===== src/rtl/vga_pkg.sv =====
// Shared VGA constants, RGB565 field layout, colour constants and the small helpers
// used by the image-window datapath and its origin controller.
package vga_pkg;

    localparam int H_DISP = 640;
    localparam int V_DISP = 480;
    localparam int CH_W   = 10;

    localparam int R_MSB = 15;
    localparam int R_LSB = 11;
    localparam int G_MSB = 10;
    localparam int G_LSB = 5;
    localparam int B_MSB = 4;
    localparam int B_LSB = 0;

    localparam logic [3*CH_W-1:0] BLACK = '0;
    localparam logic [3*CH_W-1:0] WHITE = '1;
    localparam logic [3*CH_W-1:0] RED   = {{CH_W{1'b1}}, {(2*CH_W){1'b0}}};
    localparam logic [3*CH_W-1:0] GREEN = {{CH_W{1'b0}}, {CH_W{1'b1}}, {CH_W{1'b0}}};
    localparam logic [3*CH_W-1:0] BLUE  = {{(2*CH_W){1'b0}}, {CH_W{1'b1}}};

    typedef enum logic {DIR_POS = 1'b0, DIR_NEG = 1'b1} dir_e;

    typedef struct packed {
        logic [9:0] pos;
        dir_e       dir;
    } axis_t;

    // MSB replication keeps full scale at full scale (0x1F -> 0x3FF).
    function automatic logic [3*CH_W-1:0] rgb565_expand(input logic [15:0] w);
        logic [4:0] r;
        logic [5:0] g;
        logic [4:0] b;
        r = w[R_MSB:R_LSB];
        g = w[G_MSB:G_LSB];
        b = w[B_MSB:B_LSB];
        return {r, r, g, g[5:2], b, b};
    endfunction

    function automatic axis_t bounce_step(input axis_t cur, input logic [9:0] limit,
                                          input logic [9:0] step);
        axis_t nxt;
        nxt = cur;
        if (cur.dir == DIR_POS) begin
            if (({1'b0, cur.pos} + {1'b0, step}) >= {1'b0, limit}) begin
                nxt.pos = limit;
                nxt.dir = DIR_NEG;
            end else begin
                nxt.pos = cur.pos + step;
            end
        end else if (cur.pos <= step) begin
            nxt.pos = '0;
            nxt.dir = DIR_POS;
        end else begin
            nxt.pos = cur.pos - step;
        end
        return nxt;
    endfunction

endpackage


===== src/rtl/vga_image_window_if.sv =====
// Pixel-side bus of the image window: timing coordinates in, ROM port, DAC pixel and debug origin out.
interface vga_image_window_if #(
    parameter int ADDR_W   = 14,
    parameter int OUT_CH_W = 10
) ();
    logic [9:0]            pixel_xpos;
    logic [9:0]            pixel_ypos;
    logic                  move_en;
    logic [3*OUT_CH_W-1:0] bg_color;
    logic [3*OUT_CH_W-1:0] border_color;
    logic [ADDR_W-1:0]     rom_addr;
    logic [15:0]           rom_data;
    logic [3*OUT_CH_W-1:0] pixel_data;
    logic [9:0]            win_x0;
    logic [9:0]            win_y0;

    modport slave (
        input  pixel_xpos, pixel_ypos, move_en, bg_color, border_color, rom_data,
        output rom_addr, pixel_data, win_x0, win_y0
    );

    modport master (
        output pixel_xpos, pixel_ypos, move_en, bg_color, border_color, rom_data,
        input  rom_addr, pixel_data, win_x0, win_y0
    );
endinterface


===== src/rtl/vga_win_origin.sv =====
// Window origin controller: detects the frame start and bounces the origin once per frame
// so the window only ever moves between frames.
module vga_win_origin #(
    parameter int H_DISP = vga_pkg::H_DISP,
    parameter int V_DISP = vga_pkg::V_DISP,
    parameter int IMG_W  = 240,
    parameter int IMG_H  = 40,
    parameter int X_INIT = 100,
    parameter int Y_INIT = 50,
    parameter int STEP   = 2
) (
    input  logic       driver_clk,
    input  logic       sys_rst_n,
    input  logic [9:0] pixel_xpos_i,
    input  logic [9:0] pixel_ypos_i,
    input  logic       move_en_i,
    output logic [9:0] win_x0_o,
    output logic [9:0] win_y0_o
);
    import vga_pkg::*;

    localparam logic [9:0] X_LIMIT = 10'(H_DISP - IMG_W);
    localparam logic [9:0] Y_LIMIT = 10'(V_DISP - IMG_H);
    localparam logic [9:0] STEP_10 = 10'(STEP);

    logic  atOrigin_d, atOrigin_q;
    logic  frameStart;
    axis_t axisX_d, axisX_q;
    axis_t axisY_d, axisY_q;

    always_ff @(posedge driver_clk or negedge sys_rst_n) begin
        if (!sys_rst_n) begin
            atOrigin_q <= 1'b0;
            axisX_q    <= '{pos: 10'(X_INIT), dir: DIR_POS};
            axisY_q    <= '{pos: 10'(Y_INIT), dir: DIR_POS};
        end else begin
            atOrigin_q <= atOrigin_d;
            axisX_q    <= axisX_d;
            axisY_q    <= axisY_d;
        end
    end

    // Only the first cycle at (0,0) counts, so a driver lingering there moves the window once.
    always_comb begin
        atOrigin_d = (pixel_xpos_i == '0) && (pixel_ypos_i == '0);
        frameStart = atOrigin_d && !atOrigin_q;
        axisX_d    = axisX_q;
        axisY_d    = axisY_q;
        if (frameStart && move_en_i) begin
            axisX_d = bounce_step(axisX_q, X_LIMIT, STEP_10);
            axisY_d = bounce_step(axisY_q, Y_LIMIT, STEP_10);
        end
    end

    assign win_x0_o = axisX_q.pos;
    assign win_y0_o = axisY_q.pos;

endmodule


===== src/rtl/vga_image_window.sv =====
// Places an IMG_W x IMG_H RGB565 ROM image in a (optionally bouncing) window with a border,
// filling the rest of the active area with a background colour. Latency is 2+ROM_LAT cycles.
module vga_image_window #(
    parameter int H_DISP   = vga_pkg::H_DISP,
    parameter int V_DISP   = vga_pkg::V_DISP,
    parameter int IMG_W    = 240,
    parameter int IMG_H    = 40,
    parameter int ADDR_W   = 14,
    parameter int OUT_CH_W = vga_pkg::CH_W,
    parameter int ROM_LAT  = 1,
    parameter int X_INIT   = 100,
    parameter int Y_INIT   = 50,
    parameter int STEP     = 2,
    parameter int BORDER_W = 2
) (
    input  logic              driver_clk,
    input  logic              sys_rst_n,
    vga_image_window_if.slave bus
);
    import vga_pkg::*;

    localparam logic [10:0] H_DISP_11  = 11'(H_DISP);
    localparam logic [10:0] V_DISP_11  = 11'(V_DISP);
    localparam logic [10:0] IMG_W_11   = 11'(IMG_W);
    localparam logic [10:0] IMG_H_11   = 11'(IMG_H);
    localparam logic [10:0] BORD_11    = 11'(BORDER_W);
    localparam bit          HAS_BORDER = (BORDER_W > 0);

    logic [9:0]            winX0, winY0;
    logic [10:0]           xPos, yPos, xOrg, yOrg, xBordLo, yBordLo, xOff, yOff;
    logic                  active, inWin, inBord;
    logic [ADDR_W-1:0]     romAddr_d, romAddr_q;
    logic                  inWin_q, inBord_q;
    logic [ROM_LAT-1:0]    winPipe_q, bordPipe_q;
    logic [3*CH_W-1:0]     romRgb;
    logic [3*OUT_CH_W-1:0] pixel_d, pixel_q;

    vga_win_origin #(
        .H_DISP(H_DISP), .V_DISP(V_DISP), .IMG_W(IMG_W), .IMG_H(IMG_H),
        .X_INIT(X_INIT), .Y_INIT(Y_INIT), .STEP(STEP)
    ) u_origin (
        .driver_clk  (driver_clk),
        .sys_rst_n   (sys_rst_n),
        .pixel_xpos_i(bus.pixel_xpos),
        .pixel_ypos_i(bus.pixel_ypos),
        .move_en_i   (bus.move_en),
        .win_x0_o    (winX0),
        .win_y0_o    (winY0)
    );

    // Address is derived from coordinates every pixel, so irregular scan order cannot skew the image.
    always_comb begin
        xPos    = {1'b0, bus.pixel_xpos};
        yPos    = {1'b0, bus.pixel_ypos};
        xOrg    = {1'b0, winX0};
        yOrg    = {1'b0, winY0};
        xBordLo = (xOrg >= BORD_11) ? xOrg - BORD_11 : '0;
        yBordLo = (yOrg >= BORD_11) ? yOrg - BORD_11 : '0;
        xOff    = xPos - xOrg;
        yOff    = yPos - yOrg;
        active  = (xPos < H_DISP_11) && (yPos < V_DISP_11);
        inWin   = active && (xPos >= xOrg) && (xPos < xOrg + IMG_W_11)
                         && (yPos >= yOrg) && (yPos < yOrg + IMG_H_11);
        inBord  = HAS_BORDER && active && !inWin
                  && (xPos >= xBordLo) && (xPos < xOrg + IMG_W_11 + BORD_11)
                  && (yPos >= yBordLo) && (yPos < yOrg + IMG_H_11 + BORD_11);
        romAddr_d = inWin ? ADDR_W'(yOff) * ADDR_W'(IMG_W) + ADDR_W'(xOff) : romAddr_q;
    end

    always_comb begin
        romRgb = rgb565_expand(bus.rom_data);
        if (winPipe_q[ROM_LAT-1]) begin
            pixel_d = {romRgb[3*CH_W-1 -: OUT_CH_W], romRgb[2*CH_W-1 -: OUT_CH_W],
                       romRgb[CH_W-1 -: OUT_CH_W]};
        end else if (bordPipe_q[ROM_LAT-1]) begin
            pixel_d = bus.border_color;
        end else begin
            pixel_d = bus.bg_color;
        end
    end

    // Selects ride alongside the ROM read so they meet rom_data in the same cycle.
    always_ff @(posedge driver_clk or negedge sys_rst_n) begin
        if (!sys_rst_n) begin
            romAddr_q  <= '0;
            inWin_q    <= 1'b0;
            inBord_q   <= 1'b0;
            winPipe_q  <= '0;
            bordPipe_q <= '0;
            pixel_q    <= '0;
        end else begin
            romAddr_q     <= romAddr_d;
            inWin_q       <= inWin;
            inBord_q      <= inBord;
            winPipe_q[0]  <= inWin_q;
            bordPipe_q[0] <= inBord_q;
            for (int i = 1; i < ROM_LAT; i++) begin
                winPipe_q[i]  <= winPipe_q[i-1];
                bordPipe_q[i] <= bordPipe_q[i-1];
            end
            pixel_q <= pixel_d;
        end
    end

    assign bus.rom_addr   = romAddr_q;
    assign bus.pixel_data = pixel_q;
    assign bus.win_x0     = winX0;
    assign bus.win_y0     = winY0;

endmodule

===== src/flat_wrapper.sv =====
// flat-port wrapper written by rule: the top's interface ports become plain ports
module vga_image_window_flat import vga_pkg::*;
#(
    parameter int H_DISP   = vga_pkg::H_DISP,
    parameter int V_DISP   = vga_pkg::V_DISP,
    parameter int IMG_W    = 240,
    parameter int IMG_H    = 40,
    parameter int ADDR_W   = 14,
    parameter int OUT_CH_W = vga_pkg::CH_W,
    parameter int ROM_LAT  = 1,
    parameter int X_INIT   = 100,
    parameter int Y_INIT   = 50,
    parameter int STEP     = 2,
    parameter int BORDER_W = 2
)
  (driver_clk, sys_rst_n, bus_pixel_xpos, bus_pixel_ypos, bus_move_en, bus_bg_color, bus_border_color, bus_rom_data, bus_rom_addr, bus_pixel_data, bus_win_x0, bus_win_y0);
  vga_image_window_if #(.ADDR_W(ADDR_W), .OUT_CH_W(OUT_CH_W)) bus_i ();
  input  logic driver_clk;
  input  logic sys_rst_n;
  input wire logic [$bits(bus_i.pixel_xpos)-1:0] bus_pixel_xpos;
  input wire logic [$bits(bus_i.pixel_ypos)-1:0] bus_pixel_ypos;
  input wire logic [$bits(bus_i.move_en)-1:0] bus_move_en;
  input wire logic [$bits(bus_i.bg_color)-1:0] bus_bg_color;
  input wire logic [$bits(bus_i.border_color)-1:0] bus_border_color;
  input wire logic [$bits(bus_i.rom_data)-1:0] bus_rom_data;
  output wire logic [$bits(bus_i.rom_addr)-1:0] bus_rom_addr;
  output wire logic [$bits(bus_i.pixel_data)-1:0] bus_pixel_data;
  output wire logic [$bits(bus_i.win_x0)-1:0] bus_win_x0;
  output wire logic [$bits(bus_i.win_y0)-1:0] bus_win_y0;
  assign bus_i.pixel_xpos = bus_pixel_xpos;
  assign bus_i.pixel_ypos = bus_pixel_ypos;
  assign bus_i.move_en = bus_move_en;
  assign bus_i.bg_color = bus_bg_color;
  assign bus_i.border_color = bus_border_color;
  assign bus_i.rom_data = bus_rom_data;
  assign bus_rom_addr = bus_i.rom_addr;
  assign bus_pixel_data = bus_i.pixel_data;
  assign bus_win_x0 = bus_i.win_x0;
  assign bus_win_y0 = bus_i.win_y0;
  vga_image_window #(.H_DISP(H_DISP), .V_DISP(V_DISP), .IMG_W(IMG_W), .IMG_H(IMG_H), .ADDR_W(ADDR_W), .OUT_CH_W(OUT_CH_W), .ROM_LAT(ROM_LAT), .X_INIT(X_INIT), .Y_INIT(Y_INIT), .STEP(STEP), .BORDER_W(BORDER_W)) u_core (.driver_clk(driver_clk), .sys_rst_n(sys_rst_n), .bus(bus_i));
endmodule

===== config.mk =====
export PLATFORM = asap7
export DESIGN_NAME = vga_image_window_flat
export DESIGN_NICKNAME = d
export VERILOG_FILES = /design/src/rtl/vga_pkg.sv /design/src/rtl/vga_image_window_if.sv /design/src/rtl/vga_win_origin.sv /design/src/rtl/vga_image_window.sv /design/src/flat_wrapper.sv
export SDC_FILE = /design/constraint.sdc
export NUM_CORES = 1
export LEC_CHECK = 0
export BUFFER_PORTS_ARGS = -buffer_cell BUFx4_ASAP7_75t_R
export CAP_MARGIN = 20
export CORE_MARGIN = 0.5
export CORE_UTILIZATION = 52
export CORNER = WC
export CTS_CLUSTER_DIAMETER = 8
export DETAILED_ROUTE_END_ITERATION = 7
export GPL_TIMING_DRIVEN = 0
export PLACE_DENSITY = 0.77
export SETUP_SLACK_MARGIN = 20.0
export SLEW_MARGIN = 40
export SYNTH_ARGS = -nofsm -noshare
export SYNTH_HDL_FRONTEND = slang
export SYNTH_SLANG_ARGS = --single-unit
export TNS_END_PERCENT = 100

===== constraint.sdc =====
# times in ps, capacitances in fF
create_clock -name driver_clk -period 2370 [get_ports driver_clk]
set_input_delay 711 -clock driver_clk [delete_from_list [all_inputs] [get_ports driver_clk]]
set_output_delay 711 -clock driver_clk [all_outputs]
set_load 1 [all_outputs]

# Word-level counts from Yosys, hierarchy flattened
# Cells that the tools add are included.
# totals
mem_count	0
out_inout_bits	64
ramBits	0
word_cells	74
latch_bits	0
mem_bits_ro	0
register_bits	71
# op_classes
magnitude_cmp	16
n_bitwise	0
mux	14
mul	1
addsub	15
n_eq_ne	0
n_reduce_logical	17
shifts	0
div_mod_pow	0
# op_table
op	n
$mux W30	2
$lt A10 B11 Y1	4
$mux W11	4
$mux W10	4
$add A10 B2 Y11 const B	2
$add A11 B2 Y11 const B	2
$ge A10 B11 Y1	2
$ge A11 B9 Y1 const B	2
$sub A10 B10 Y11	2
$sub A10 B2 Y11 const B	2
$add A10 B2 Y10 const B	2
$ge A10 B10 Y1	2
$ge A10 B2 Y1 const B	2
$le A10 B2 Y1 const B	2
$logic_not A10 Y1	2
$sub A10 B2 Y10 const B	2
$add A14 B11 Y14	1
$logic_and A1 B1 Y1	13
$add A10 B6 Y11 const B	1
$add A10 B8 Y11 const B	1
$mul A11 B4 Y10 const B	1
$lt A10 B10 Y1 const B	1
$lt A10 B9 Y1 const B	1
$mux W1	4
$logic_not A1 Y1	2

# Longest topological paths before layout
# Gate-level depths: netlist of the first run.
# logic_depth
word_depth	12
mapped_depth	22

# Cells and area by module
# From an unflattened synthesis of the first run, not the netlist that was laid out.
# hier_totals
cells_unflattened	1006
hier_area_um2	118.375
# by_module_without_submodules
mod	instances	area_each_um2	cells_per_inst
vga_image_window	1	91.635	785
vga_win_origin	1	26.740	221

# Worst setup path after synthesis of the first run
# OpenSTA, ideal clock, no wires.
# synth_timing
path_kind	input -> register
startpoint	input bus_pixel_ypos[1]
endpoint	register u_core.romAddr_q[13] (netlist: u_core.bus.rom_addr[13])
setup_ps	34.0
setup_slack_ps	516.6
stages	19
arrival_time_ps	1819.4
required_ps	2336.0
n_path_buf	0
cell_sequence	INVx1 FAx1 INVx1 FAx1 FAx1 INVx1 FAx1 FAx1 FAx1 MAJx2 MAJx2 FAx1 XOR2x2 XNOR2x2 XNOR2x2 XNOR2x2 XNOR2x2 XNOR2x1 OA21x2
# synth_between
elab_chain_len	6
elab_cells_between_ends	11
cone_classes	2 x add/sub; 1 x mul; 3 x order compare; 5 x reduce/logical
# synth_rtl
element	line	source
start: declaration	flat_wrapper.sv:21	input wire logic [$bits(bus_i.pixel_ypos)-1:0] bus_pixel_ypos;
branches (longest 6 deep; another with $add A14 B11 Y14)	n/a	
end signal: assignment	vga_image_window.sv:92	romAddr_q <= romAddr_d;
end: declaration	vga_image_window.sv:32	logic [ADDR_W-1:0] romAddr_d, romAddr_q;
# Several ways; the timed one is not identified.
# A chain may end at the register's enable or synchronous reset.

# Worst setup path in the final report of the first run
# Ends and elaborated chain as after synthesis.

==> metrics.md, run 1 <==
| Metric | Value |
|---|---|
| Area delta synth->final | 23.1% |
| Critical path class | in2reg |
| Vias per cell | 6.93 |
| Setup crit start kind | input pin |
| Post-DRT Antenna Nets | 0 |
| Die X | 15.3 µm |
| First-pass GRT wire length | 3.86 mm |
| Die Y | 15.3 µm |
| Final WS setup | 592 ps |
| Post-synthesis sequential area ratio | 24.4% |
| Primary FF master, synth | DFFASRHQNx1 |
| Peak VDD IR | 0.373 mV |
| Fin nets | 1263 |
| Pre-antenna DRT Iters | 4 |
| H-tree depth | 3 |
| Gate Count Post-Synth | 890 |
| Status | completed |
| CTS tree | done |
| Largest net degree at the start of global routing | 70 |
| WL M2 | 881 µm |
| DRT iter0 DRCs | 223 |
| DIE AREA | 235 µm² |
| Fraction of final layout cells sized beyond drive strength 1 | 45.4% |
| Switching part of the total | 34.3% |
| Num CTS Buffers | 9 |
| Core Util, Final | 65.8% |
| Sink Count | 69 |
| Synth Area per Inst | 0.120 µm² |
| Port bufs | 154 |
| Drt drc | 0 |
| Power Internal | 62.8 µW |
| Root Buffer | BUFx4 |
| Sequential share of power | 26.7% |
| Total GRT Usage | 12.9% |
| Core box area | 200 µm² |
| Power Density | 744 nW/µm² |
| Post-Syn Area | 107 µm² |
| Vias | 8638 |
| Final Wtd Congestion | 0.581 |
| Critical Path RT | 2434 ps |
| CP arrival | 1842 ps |
| Pre-CTS setup slack | 489 ps |
| DR WL/cell | 1.97 µm |
| Overflow after GRT | 0 |
| Hold Crit Class | reg2reg |
| Hold slack | 68.0 ps |
| Maxcap violations | 0 |
| CP max FO | 6 |
| Cts hold-fix bufs | 0 |
| Endpoints failing hold | 0 |
| Setup bufs post-CTS | 0 |
| CTS Buffer Depth | 2 |
| Count of non-filler cells in the finished layout | 1246 |
| Vias in the first global route | 7979 |
| Fill cells | 1174 |
| Clk Latency, worst-skew pair | 94 ps |
| FF+latch count, synth | 69 |
| Netlist cell types | 47 |
| DP HPWL | 1.93 mm |
| WL final | 2.45 mm |
| Final setup vio count | 0 |
| FMAX | 562 MHz |
| Site Rows | 52 |
| Wire length on M4 | 337 µm |
| Io pins | 163 |
| Total negative slack | 0 ps |
| Final Max Tran Viols | 0 |
| Cells after DPL | 1229 |
| Worst-Margin Slew | 162 ps |
| Fin crit share | 75.0% |
| Final Skew | 7.97 ps |
| Fin crit period | 1778 ps |
| CTS resizes | 0 |
| Asr flop ratio synth | 100% |
| Clk slew on worst S/H paths | 36 ps |
| Slew margin rel. | 49.4% |
| Clk pwr share | 18.6% |
| N_diodes | 0 |
| Yosys warnings | 1 |
| DR WL M3 | 1.19 mm |
| P_sw | 33.7 µW |
| Leak | 1.59 µW |
| RSZ-0062 raised after global routing | no |
| Endpoint class of the critical path | flop |
| Combinational Power Share | 54.6% |
| Initial Util | 53.5% |
synthesized netlist by cell type (16+ instances only):
master       count  area share (%)
OA21x2          46             4.4
AO21x1          59             4.8
NAND2x1         43             3.5
MAJx2           24             2.9
AND2x2          32             2.6
OR2x2           25             2.0
FAx1            26             5.0
OR3x1           26             2.1
NOR2x1          64             5.2
OA211x2         45             4.9
AND3x1          21             1.7
XNOR2x2         46             6.9
AOI21x1         16             1.7
INVx1          140             5.7
DFFASRHQNx1     69              24
BUFx2           65             4.4
worst max-delay path, cell delays in order:
cell,delay [ps]
BUFx4,38
INVx1,24
FAx1,51
INVx1,32
FAx1,140
BUFx2,53
BUFx2,35
FAx1,66
INVx1,28
FAx1,101
FAx1,68
FAx1,51
MAJx2,53
MAJx2,46
FAx1,37
XOR2x2,44
XNOR2x2,53
XNOR2x2,44
XNOR2x2,53
XNOR2x2,46
XNOR2x1,31
OA21x2,33
through the flow:
step	total power (µW)	instance area (µm²)
global placement	79.5	129
CTS	98.5	131
floorplan	67.3	110
global route	102	132
finish	98.0	132
detailed placement	80.2	130
metal layers:
metal	share of wire [%]	vias up	GRT usage, %
M1	-	3310	-
M3	48	630	26.1
M2	36	4628	31.5
M7	0	-	0
M5	1.9	0	2.00
M6	0	0	0
M4	14	70	3.05
power groups by stage:
stage          logic [µW]  clock network, µW  registers [µW]
2_1_floorplan        40.6                  0            26.7
3_3_place_gp         52.8                  0            26.8
3_5_place_dp         53.5                  0            26.8
4_1_cts              53.7               18.6            26.2
5_1_grt              56.3               19.5            26.3
6_report             53.6               18.3            26.2
cells by family after synthesis:
logic type / count (synthesis) / share of synthesized area, %
xor gates and xnor gates: 59 / 8.87
adders and majority gates: 50 / 7.90
DFF: 69 / 24.4
and+or+nand+nor: 247 / 21.4
AOI/OAI and AO/OA: 234 / 24.8
buffers and inverters: 229 / 12.5
other: 2 / 0.0818
state kept, by name, summed over array words and instances (netlist names):
register and cells:
u_core.inBord_q 1, u_core.u_origin.axisX_q 1, u_core.u_origin.axisY_q 1, u_core.u_origin.atOrigin_q 1
u_core.bus.pixel_data 30, u_core.bordPipe_q 1, u_core.inWin_q 1, u_core.bus.rom_addr 14
u_core.u_origin.win_x0_o 9, u_core.u_origin.win_y0_o 9, u_core.winPipe_q 1
placed cells by master (no fill, tap or decap), types with 45 or more instances in the layout:
cell type	netlist	final
BUFx4	0	162
INVx1	140	140
BUFx2	65	73
TIEHIx1	1	71
DFFASRHQNx1	69	69
NOR2x1	64	64
AO21x1	59	59
OA21x2	46	46
XNOR2x2	46	46
OA211x2	45	45
path summary, 6_finish.rpt:
kind / startpoint / to / slack (ps) / cells past startpoint
worst max-delay path: bus_pixel_ypos[1] / u_core.bus.rom_addr[13] / 592 / 22
worst min-delay path: u_core.inWin_q / u_core.winPipe_q / 68 / 1
worst max register to register: u_core.u_origin.win_y0_o[1] / u_core.bus.rom_addr[13] / 1063 / 22
worst min register to register: u_core.inWin_q / u_core.winPipe_q / 68 / 1
max in group asynchronous: sys_rst_n / u_core.bus.rom_addr[10] / 1637 / 3
min in group asynchronous: sys_rst_n / u_core.u_origin.axisY_q[0] / 606 / 1
cell type report:
cell class | count | area (µm²) | share of cell area (%)
plain buffers | 82 | 6.87 | 5.21
clock buffers | 10 | 1.12 | 0.852
clock inverters | 5 | 0.423 | 0.321
inverters | 147 | 6.55 | 4.97
multi-input cells | 590 | 67.3 | 51.1
flip-flops and latches | 69 | 26.2 | 19.9
well taps | 104 | 3.03 | 2.30
tie cells | 75 | 3.28 | 2.49
repair buffers | 164 | 16.9 | 12.9
No activity file was read; power rests on OpenSTA's default activity.
==> inputs of run 2 (changes only) <==
--- a/config.mk
+++ b/config.mk
@@ -13,7 +13,7 @@
 export CTS_CLUSTER_DIAMETER = 8
 export DETAILED_ROUTE_END_ITERATION = 7
 export GPL_TIMING_DRIVEN = 0
-export PLACE_DENSITY = 0.77
+export PLACE_DENSITY = 0.8
 export SETUP_SLACK_MARGIN = 20.0
 export SLEW_MARGIN = 40
 export SYNTH_ARGS = -nofsm -noshare
==> constraint.sdc (replaced) <==
# times in ps, capacitances in fF
create_clock -name driver_clk -period 1540 [get_ports driver_clk]
set_input_delay 462 -clock driver_clk [delete_from_list [all_inputs] [get_ports driver_clk]]
set_output_delay 462 -clock driver_clk [all_outputs]
set_load 1 [all_outputs]
==> metrics.md, run 2 (synthesis gave the netlist of run 1 again) <==
| Metric | Value |
|---|---|
| R2R setup slack | 286 ps (was 1063 ps) |
| CTS Buffer Depth | 2 (unchanged) |
| Critical Path RT | 1607 ps (was 2434 ps) |
| Final Wtd Congestion | 0.587 (was 0.581) |
| Final Max Tran Viols | 0 (unchanged) |
| CP top delay family | adder cells (unchanged) |
| Most frequent cells in the layout | BUFx4 (162), INVx1 (140), BUFx2 (74) (was BUFx4 (162), INVx1 (140), BUFx2 (73)) |
| CTS resizes | 0 (unchanged) |
| R2R Path Start | u_core.u_origin.win_y0_o[1] (unchanged) |
| Endpoints failing hold | 0 (unchanged) |
| Crit-path slowest cell | FAx1 (unchanged) |
| Port bufs | 154 (unchanged) |
| Setup bufs post-CTS | 0 (unchanged) |
| Core box area | 200 µm² (unchanged) |
| Max reg flops | 30 (unchanged) |
| Endpoint class of the critical path | flop (unchanged) |
| Largest net degree at the start of global routing | 70 (unchanged) |
| DRT iter0 DRCs | 227 (was 223) |
| Fin crit period | 1472 ps |
| Final setup vio count | 0 (unchanged) |
| RSZ-0062 raised after global routing | no (unchanged) |
| First-pass GRT wire length | 3.87 mm (was 3.86 mm) |
| Cts hold-fix bufs | 0 (unchanged) |
| Crit-path cells | BUFx4, INVx1, FAx1, INVx1, FAx1, OA22x2, AO21x1, XNOR2x2, INVx1, FAx1, FAx1, INVx1, MAJx2, FAx1, XOR2x2, XNOR2x2, XNOR2x2, XNOR2x2, XNOR2x2, XNOR2x1, OA21x2 (was BUFx4, INVx1, FAx1, INVx1, FAx1, BUFx2, BUFx2, FAx1, INVx1, FAx1, FAx1, FAx1, MAJx2, MAJx2, FAx1, XOR2x2, XNOR2x2, XNOR2x2, XNOR2x2, XNOR2x2, XNOR2x1, OA21x2) |
| Clk pwr share | 19.4% (was 18.6%) |
| Area delta synth->final | 23.3% (was 23.1%) |
| Sequential share of power | 26.6% (was 26.7%) |
| Critical path class | in2reg (unchanged) |
| Num CTS Buffers | 9 (unchanged) |
| Power Density | 1150 nW/µm² (was 744 nW/µm²) |
| Wire length on M4 | 375 µm (was 337 µm) |
| CP bufs+invs | 5 (was 6) |
| Status | completed (unchanged) |
| Initial Util | 53.5% (unchanged) |
| Hold slack | 65.2 ps (was 68.0 ps) |
| Clk slew on worst S/H paths | 37 ps (was 36 ps) |
| Core Util, Final | 65.9% (was 65.8%) |
| DIE AREA | 235 µm² (unchanged) |
| Vias per cell | 7.08 (was 6.93) |
| FMAX | 679 MHz |
| WL M2 | 841 µm (was 881 µm) |
| Post-DRT Antenna Nets | 0 (unchanged) |
| Total GRT Usage | 12.9% (about the same) |
| Switching part of the total | 34.9% (was 34.3%) |
| Combinational Power Share | 54.0% (was 54.6%) |
| DR WL/cell | 2.00 µm (was 1.97 µm) |
| CP max FO | 5 (was 6) |
| WL final | 2.49 mm (was 2.45 mm) |
| Fin crit share | 95.6% |
| P_sw | 52.7 µW (was 33.7 µW) |
| Power Internal | 96.7 µW (was 62.8 µW) |
| Max incr delay on CP | 119 ps (was 140 ps) |
| Hold Startpoint | u_core.inWin_q (unchanged) |
| Fraction of final layout cells sized beyond drive strength 1 | 45.5% (was 45.4%) |
| Root Buffer | BUFx4 (unchanged) |
| CTS tree | done (unchanged) |
| Site Rows | 52 (unchanged) |
| Sink Count | 69 (unchanged) |
| Worst-Margin Slew | 133 ps (was 162 ps) |
| Io pins | 163 (unchanged) |
| Fin nets | 1264 (was 1263) |
| Pre-antenna DRT Iters | 4 (unchanged) |
| DP HPWL | 1.95 mm (was 1.93 mm) |
| Setup crit start | bus_pixel_ypos[1] (unchanged) |
| Vias in the first global route | 8068 (was 7979) |
| Most common cell after layout, fill and taps aside | BUFx4 (unchanged) |
| Die X | 15.3 µm (unchanged) |
| N_diodes | 0 (unchanged) |
| Setup crit start kind | input pin (unchanged) |
| Overflow after GRT | 0 (unchanged) |
| CP arrival | 1540 ps (was 1842 ps) |
| Peak VDD IR | 0.492 mV (was 0.373 mV) |
| Slew margin rel. | 58.6% (was 49.4%) |
| Drt drc | 0 (unchanged) |
| Vias | 8840 (was 8638) |
| Clk Latency, worst-skew pair | 96 ps (was 94 ps) |
| DR WL M3 | 1.22 mm (was 1.19 mm) |
| Leak | 1.60 µW (was 1.59 µW) |
| Maxcap violations | 0 (unchanged) |
| Hold Crit Class | reg2reg (unchanged) |
| Die Y | 15.3 µm (unchanged) |
| H-tree depth | 3 (unchanged) |
| Final Skew | 7.73 ps (was 7.97 ps) |
run 2: changes by cell type in the layout (fill, tap and decap cells not counted), sizes merged:
cell and delta:
BUF +1, INV +1
run 2: final timing paths:
path                                                to  cells past startpoint
max reg2reg                    u_core.bus.rom_addr[13]                     21
min                                   u_core.winPipe_q                      1
min reg2reg                           u_core.winPipe_q                      1
max in group asynchronous  u_core.u_origin.win_x0_o[5]                      3
max                            u_core.bus.rom_addr[13]                     21
min in group asynchronous    u_core.bus.pixel_data[27]                      1
run 2: layer usage:
| metal | track usage, % | part of all wire, % |
|---|---|---|
| M2 | 30.9 | 34 |
| M3 | 26.7 | 49 |
| M4 | 2.61 | 15 |
| M5 | 2.85 | 2.1 |
| M6 | 0 | 0 |
| M7 | 0 | 0 |
run 2: per-stage QoR:
stage          worst slack, ps  setup TNS [ps]  std cells  power, µW  cell area, µm²
6_report                  67.6               0       1248        151             132
5_1_grt                   29.2               0       1248        157             132
4_1_cts                   41.1               0       1245        152             131
3_5_place_dp             -62.4           -62.4       1229        123             130
3_3_place_gp              -153            -251       1221        121             129
2_1_floorplan            -35.5           -35.5        963        103             110
run 2: power groups by stage:
| stage | combinational (µW) | clock [µW] | sequential [µW] |
|---|---|---|---|
| floorplan | 61.9 | 0 | 41.0 |
| global placement | 80.1 | 0 | 41.1 |
| detailed placement | 81.5 | 0 | 41.2 |
| CTS | 81.7 | 29.6 | 40.3 |
| global route | 86.0 | 31.0 | 40.5 |
| finish | 81.6 | 29.3 | 40.2 |
run 2: worst reg2reg max path: stages, from the launching register on:
cell,delay (ps)
DFFASRHQNx1,113
BUFx3,56
INVx2,37
FAx1,57
INVx1,33
FAx1,73
OA22x2,62
AO21x1,33
XNOR2x2,61
INVx1,45
FAx1,115
FAx1,119
INVx1,34
MAJx2,48
FAx1,28
XOR2x2,56
XNOR2x2,53
XNOR2x2,44
XNOR2x2,54
XNOR2x2,46
XNOR2x1,31
OA21x2,33
run 2: cell type report:
class,count,area (µm²)
Fill cell,1105,68.3
Multi-Input combinational cell,590,67.3
Sequential cell,69,26.2
Timing Repair Buffer,165,17.0
Buffer,82,6.87
Inverter,147,6.55
Tie cell,75,3.28
Tap cell,104,3.03
Clock buffer,10,1.09
Clock inverter,6,0.569
==> inputs of run 3 (changes only) <==
--- a/config.mk
+++ b/config.mk
@@ -8,12 +8,12 @@
 export BUFFER_PORTS_ARGS = -buffer_cell BUFx4_ASAP7_75t_R
 export CAP_MARGIN = 20
 export CORE_MARGIN = 0.5
-export CORE_UTILIZATION = 52
+export CORE_UTILIZATION = 47
 export CORNER = WC
 export CTS_CLUSTER_DIAMETER = 8
 export DETAILED_ROUTE_END_ITERATION = 7
 export GPL_TIMING_DRIVEN = 0
-export PLACE_DENSITY = 0.8
+export PLACE_DENSITY = 0.73
 export SETUP_SLACK_MARGIN = 20.0
 export SLEW_MARGIN = 40
 export SYNTH_ARGS = -nofsm -noshare
==> metrics.md, run 3 (synthesis gave the netlist of run 1 again) <==
| Metric | Value |
|---|---|
| Status | completed (unchanged) |
| DR WL M3 | 1.20 mm (was 1.22 mm) |
| Initial Util | 48.0% (was 53.5%) |
| Max incr delay on CP | 107 ps (was 119 ps) |
| Root Buffer | BUFx4 (unchanged) |
| R2R Path Start | u_core.u_origin.win_y0_o[1] (unchanged) |
| Area delta synth->final | 23.8% (was 23.3%) |
| Port bufs | 154 (unchanged) |
| Crit-path most repeated cell | FAx1 |
| Overflow after GRT | 0 (unchanged) |
| Most common cell after layout, fill and taps aside | BUFx4 (unchanged) |
| Pre-antenna DRT Iters | 4 (unchanged) |
| Drt drc | 0 (unchanged) |
| H-tree depth | 3 (unchanged) |
| Total GRT Usage | 11.6% (was 12.9%) |
| Critical path class | in2reg (unchanged) |
| RSZ-0062 raised after global routing | no (unchanged) |
| Largest net degree at the start of global routing | 70 (unchanged) |
| Final Wtd Congestion | 0.573 (was 0.587) |
| Crit path capture | u_core.bus.rom_addr[13] (unchanged) |
| Fin crit share | 95.2% (was 95.6%) |
| Crit-path cells | BUFx6f, INVx3, FAx1, INVx1, FAx1, BUFx3, BUFx2, FAx1, INVx1, FAx1, FAx1, FAx1, MAJx2, MAJx2, FAx1, XOR2x2, XNOR2x2, XNOR2x2, XNOR2x2, XNOR2x2, XNOR2x1, OA21x2 (was BUFx4, INVx1, FAx1, INVx1, FAx1, OA22x2, AO21x1, XNOR2x2, INVx1, FAx1, FAx1, INVx1, MAJx2, FAx1, XOR2x2, XNOR2x2, XNOR2x2, XNOR2x2, XNOR2x2, XNOR2x1, OA21x2) |
| FMAX | 682 MHz (was 679 MHz) |
| Endpoints failing hold | 0 (unchanged) |
| Placed standard-cell area | 130 µm² (about the same) |
| Setup crit start kind | input pin (unchanged) |
| Leak | 1.61 µW (was 1.60 µW) |
| Sink Count | 69 (unchanged) |
| Crit-path slowest cell | FAx1 (unchanged) |
| Die Y | 16.1 µm (was 15.3 µm) |
| Worst r2r dst | u_core.bus.rom_addr[13] (unchanged) |
| Worst-Margin Slew | 135 ps (was 133 ps) |
| Fin crit period | 1467 ps (was 1472 ps) |
| Slew margin rel. | 57.7% (was 58.6%) |
| N_diodes | 0 (unchanged) |
| Final Max Tran Viols | 0 (unchanged) |
| Cts hold-fix bufs | 0 (unchanged) |
| Peak VDD IR | 0.584 mV (was 0.492 mV) |
| Wire length on M4 | 338 µm (was 375 µm) |
| Endpoint class of the critical path | flop (unchanged) |
| Max reg flops | 30 (unchanged) |
| Num CTS Buffers | 9 (unchanged) |
| Post-DRT Antenna Nets | 0 (unchanged) |
| Critical Path RT | 1604 ps (was 1607 ps) |
| DIE AREA | 259 µm² (was 235 µm²) |
| Clk slew on worst S/H paths | 36 ps (was 37 ps) |
| CP max FO | 5 (unchanged) |
| Core box area | 223 µm² (was 200 µm²) |
| WL M2 | 922 µm (was 841 µm) |
| WL final | 2.51 mm (was 2.49 mm) |
| Hold Crit Class | reg2reg (unchanged) |
| Clk Latency, worst-skew pair | 94 ps (was 96 ps) |
| Power Density | 1150 nW/µm² (about the same) |
| Vias in the first global route | 7761 (was 8068) |
| Io pins | 163 (unchanged) |
| Vias per cell | 6.97 (was 7.08) |
| Fraction of final layout cells sized beyond drive strength 1 | 45.7% (was 45.5%) |
| CP arrival | 1531 ps (was 1540 ps) |
| DRT iter0 DRCs | 182 (was 227) |
| R2R setup slack | 266 ps (was 286 ps) |
| Maxcap violations | 0 (unchanged) |
| Site Rows | 55 (was 52) |
| DP HPWL | 1.96 mm (was 1.95 mm) |
| Cells after DPL | 1235 (was 1229) |
| Vias | 8752 (was 8840) |
| Most frequent cells in the layout | BUFx4 (161), INVx1 (139), BUFx2 (75) (was BUFx4 (162), INVx1 (140), BUFx2 (74)) |
| Fin nets | 1267 (was 1264) |
| DR WL/cell | 1.99 µm (was 2.00 µm) |
| CTS Buffer Depth | 2 (unchanged) |
| Total negative slack | 0 ps (unchanged) |
| Core Util, Final | 59.4% (was 65.9%) |
| Max layer used | M5 (unchanged) |
| Setup crit start | bus_pixel_ypos[1] (unchanged) |
| First-pass GRT wire length | 3.88 mm (was 3.87 mm) |
| Overall power | 152 µW (was 151 µW) |
| CTS tree | done (unchanged) |
| Final setup vio count | 0 (unchanged) |
| Die X | 16.1 µm (was 15.3 µm) |
| R2R depth | 22 (was 21) |
| Count of non-filler cells in the finished layout | 1256 (was 1248) |
| Final Skew | 7.79 ps (was 7.73 ps) |
| Post-route design area | 132 µm² (about the same) |
==> run 3: changes by cell type in the layout (fill, tap and decap cells not counted), sizes merged <==
| cell | before | now |
|---|---|---|
| INV | 153 | 151 |
| BUF | 257 | 261 |
==> run 3: power by group <==
group / switching [µW] / internal [µW] / leakage, µW
Combinational: 33.4 / 46.9 / 1.41
Clock: 16.3 / 13.6 / 0.0293
Sequential: 1.70 / 38.3 / 0.167
==> run 3: what timing repair did <==
item,4_1_cts,5_1_grt
setup buffers,1,3
pin swaps,1,11
endpoints found under the setup margin,1,1
gates resized for setup,0,5
==> run 3: per-layer routing <==
metal | vias to the layer above | GRT usage [%]
M2 | 4730 | 29.3
M4 | 65 | 2.19
M6 | 0 | 0
M1 | 3316 | -
M5 | 0 | 2.25
M7 | - | 0
M3 | 641 | 22.7
==> run 3: cell type report <==
class | instances | area (µm²)
Fill cell | 1216 | 90.5
Multi-Input combinational cell | 590 | 67.3
Sequential cell | 69 | 26.2
Timing Repair Buffer | 168 | 17.4
Buffer | 82 | 6.87
Inverter | 147 | 6.58
Tie cell | 75 | 3.28
Tap cell | 110 | 3.21
Clock buffer | 11 | 1.33
Clock inverter | 4 | 0.365
==> run 3: worst max-delay path, delay by kind of cell <==
family,cells,cell delay (ps)
buf+inv,6,185
xor+xnor,6,272
compound gates,1,33
fa+ha+maj,9,575
==> run 3: worst min path at each step <==
stage                     from                end  depth (start not counted)
2_1_floorplan  u_core.inBord_q  u_core.bordPipe_q                          1
3_3_place_gp   u_core.inBord_q  u_core.bordPipe_q                          1
3_5_place_dp   u_core.inBord_q  u_core.bordPipe_q                          1
4_1_cts        u_core.inBord_q  u_core.bordPipe_q                          1
5_1_grt         u_core.inWin_q   u_core.winPipe_q                          1
6_report       u_core.inBord_q  u_core.bordPipe_q                          1
==> run 3: per-stage QoR <==
stage | worst slack [ps] | hold WS [ps]
2_1_floorplan | -35.5 | 67.2
3_3_place_gp | -155 | 67.3
3_5_place_dp | -90.8 | 68.6
4_1_cts | 40.1 | 64.6
5_1_grt | 39.8 | 67.5
6_report | 73.2 | 64.9
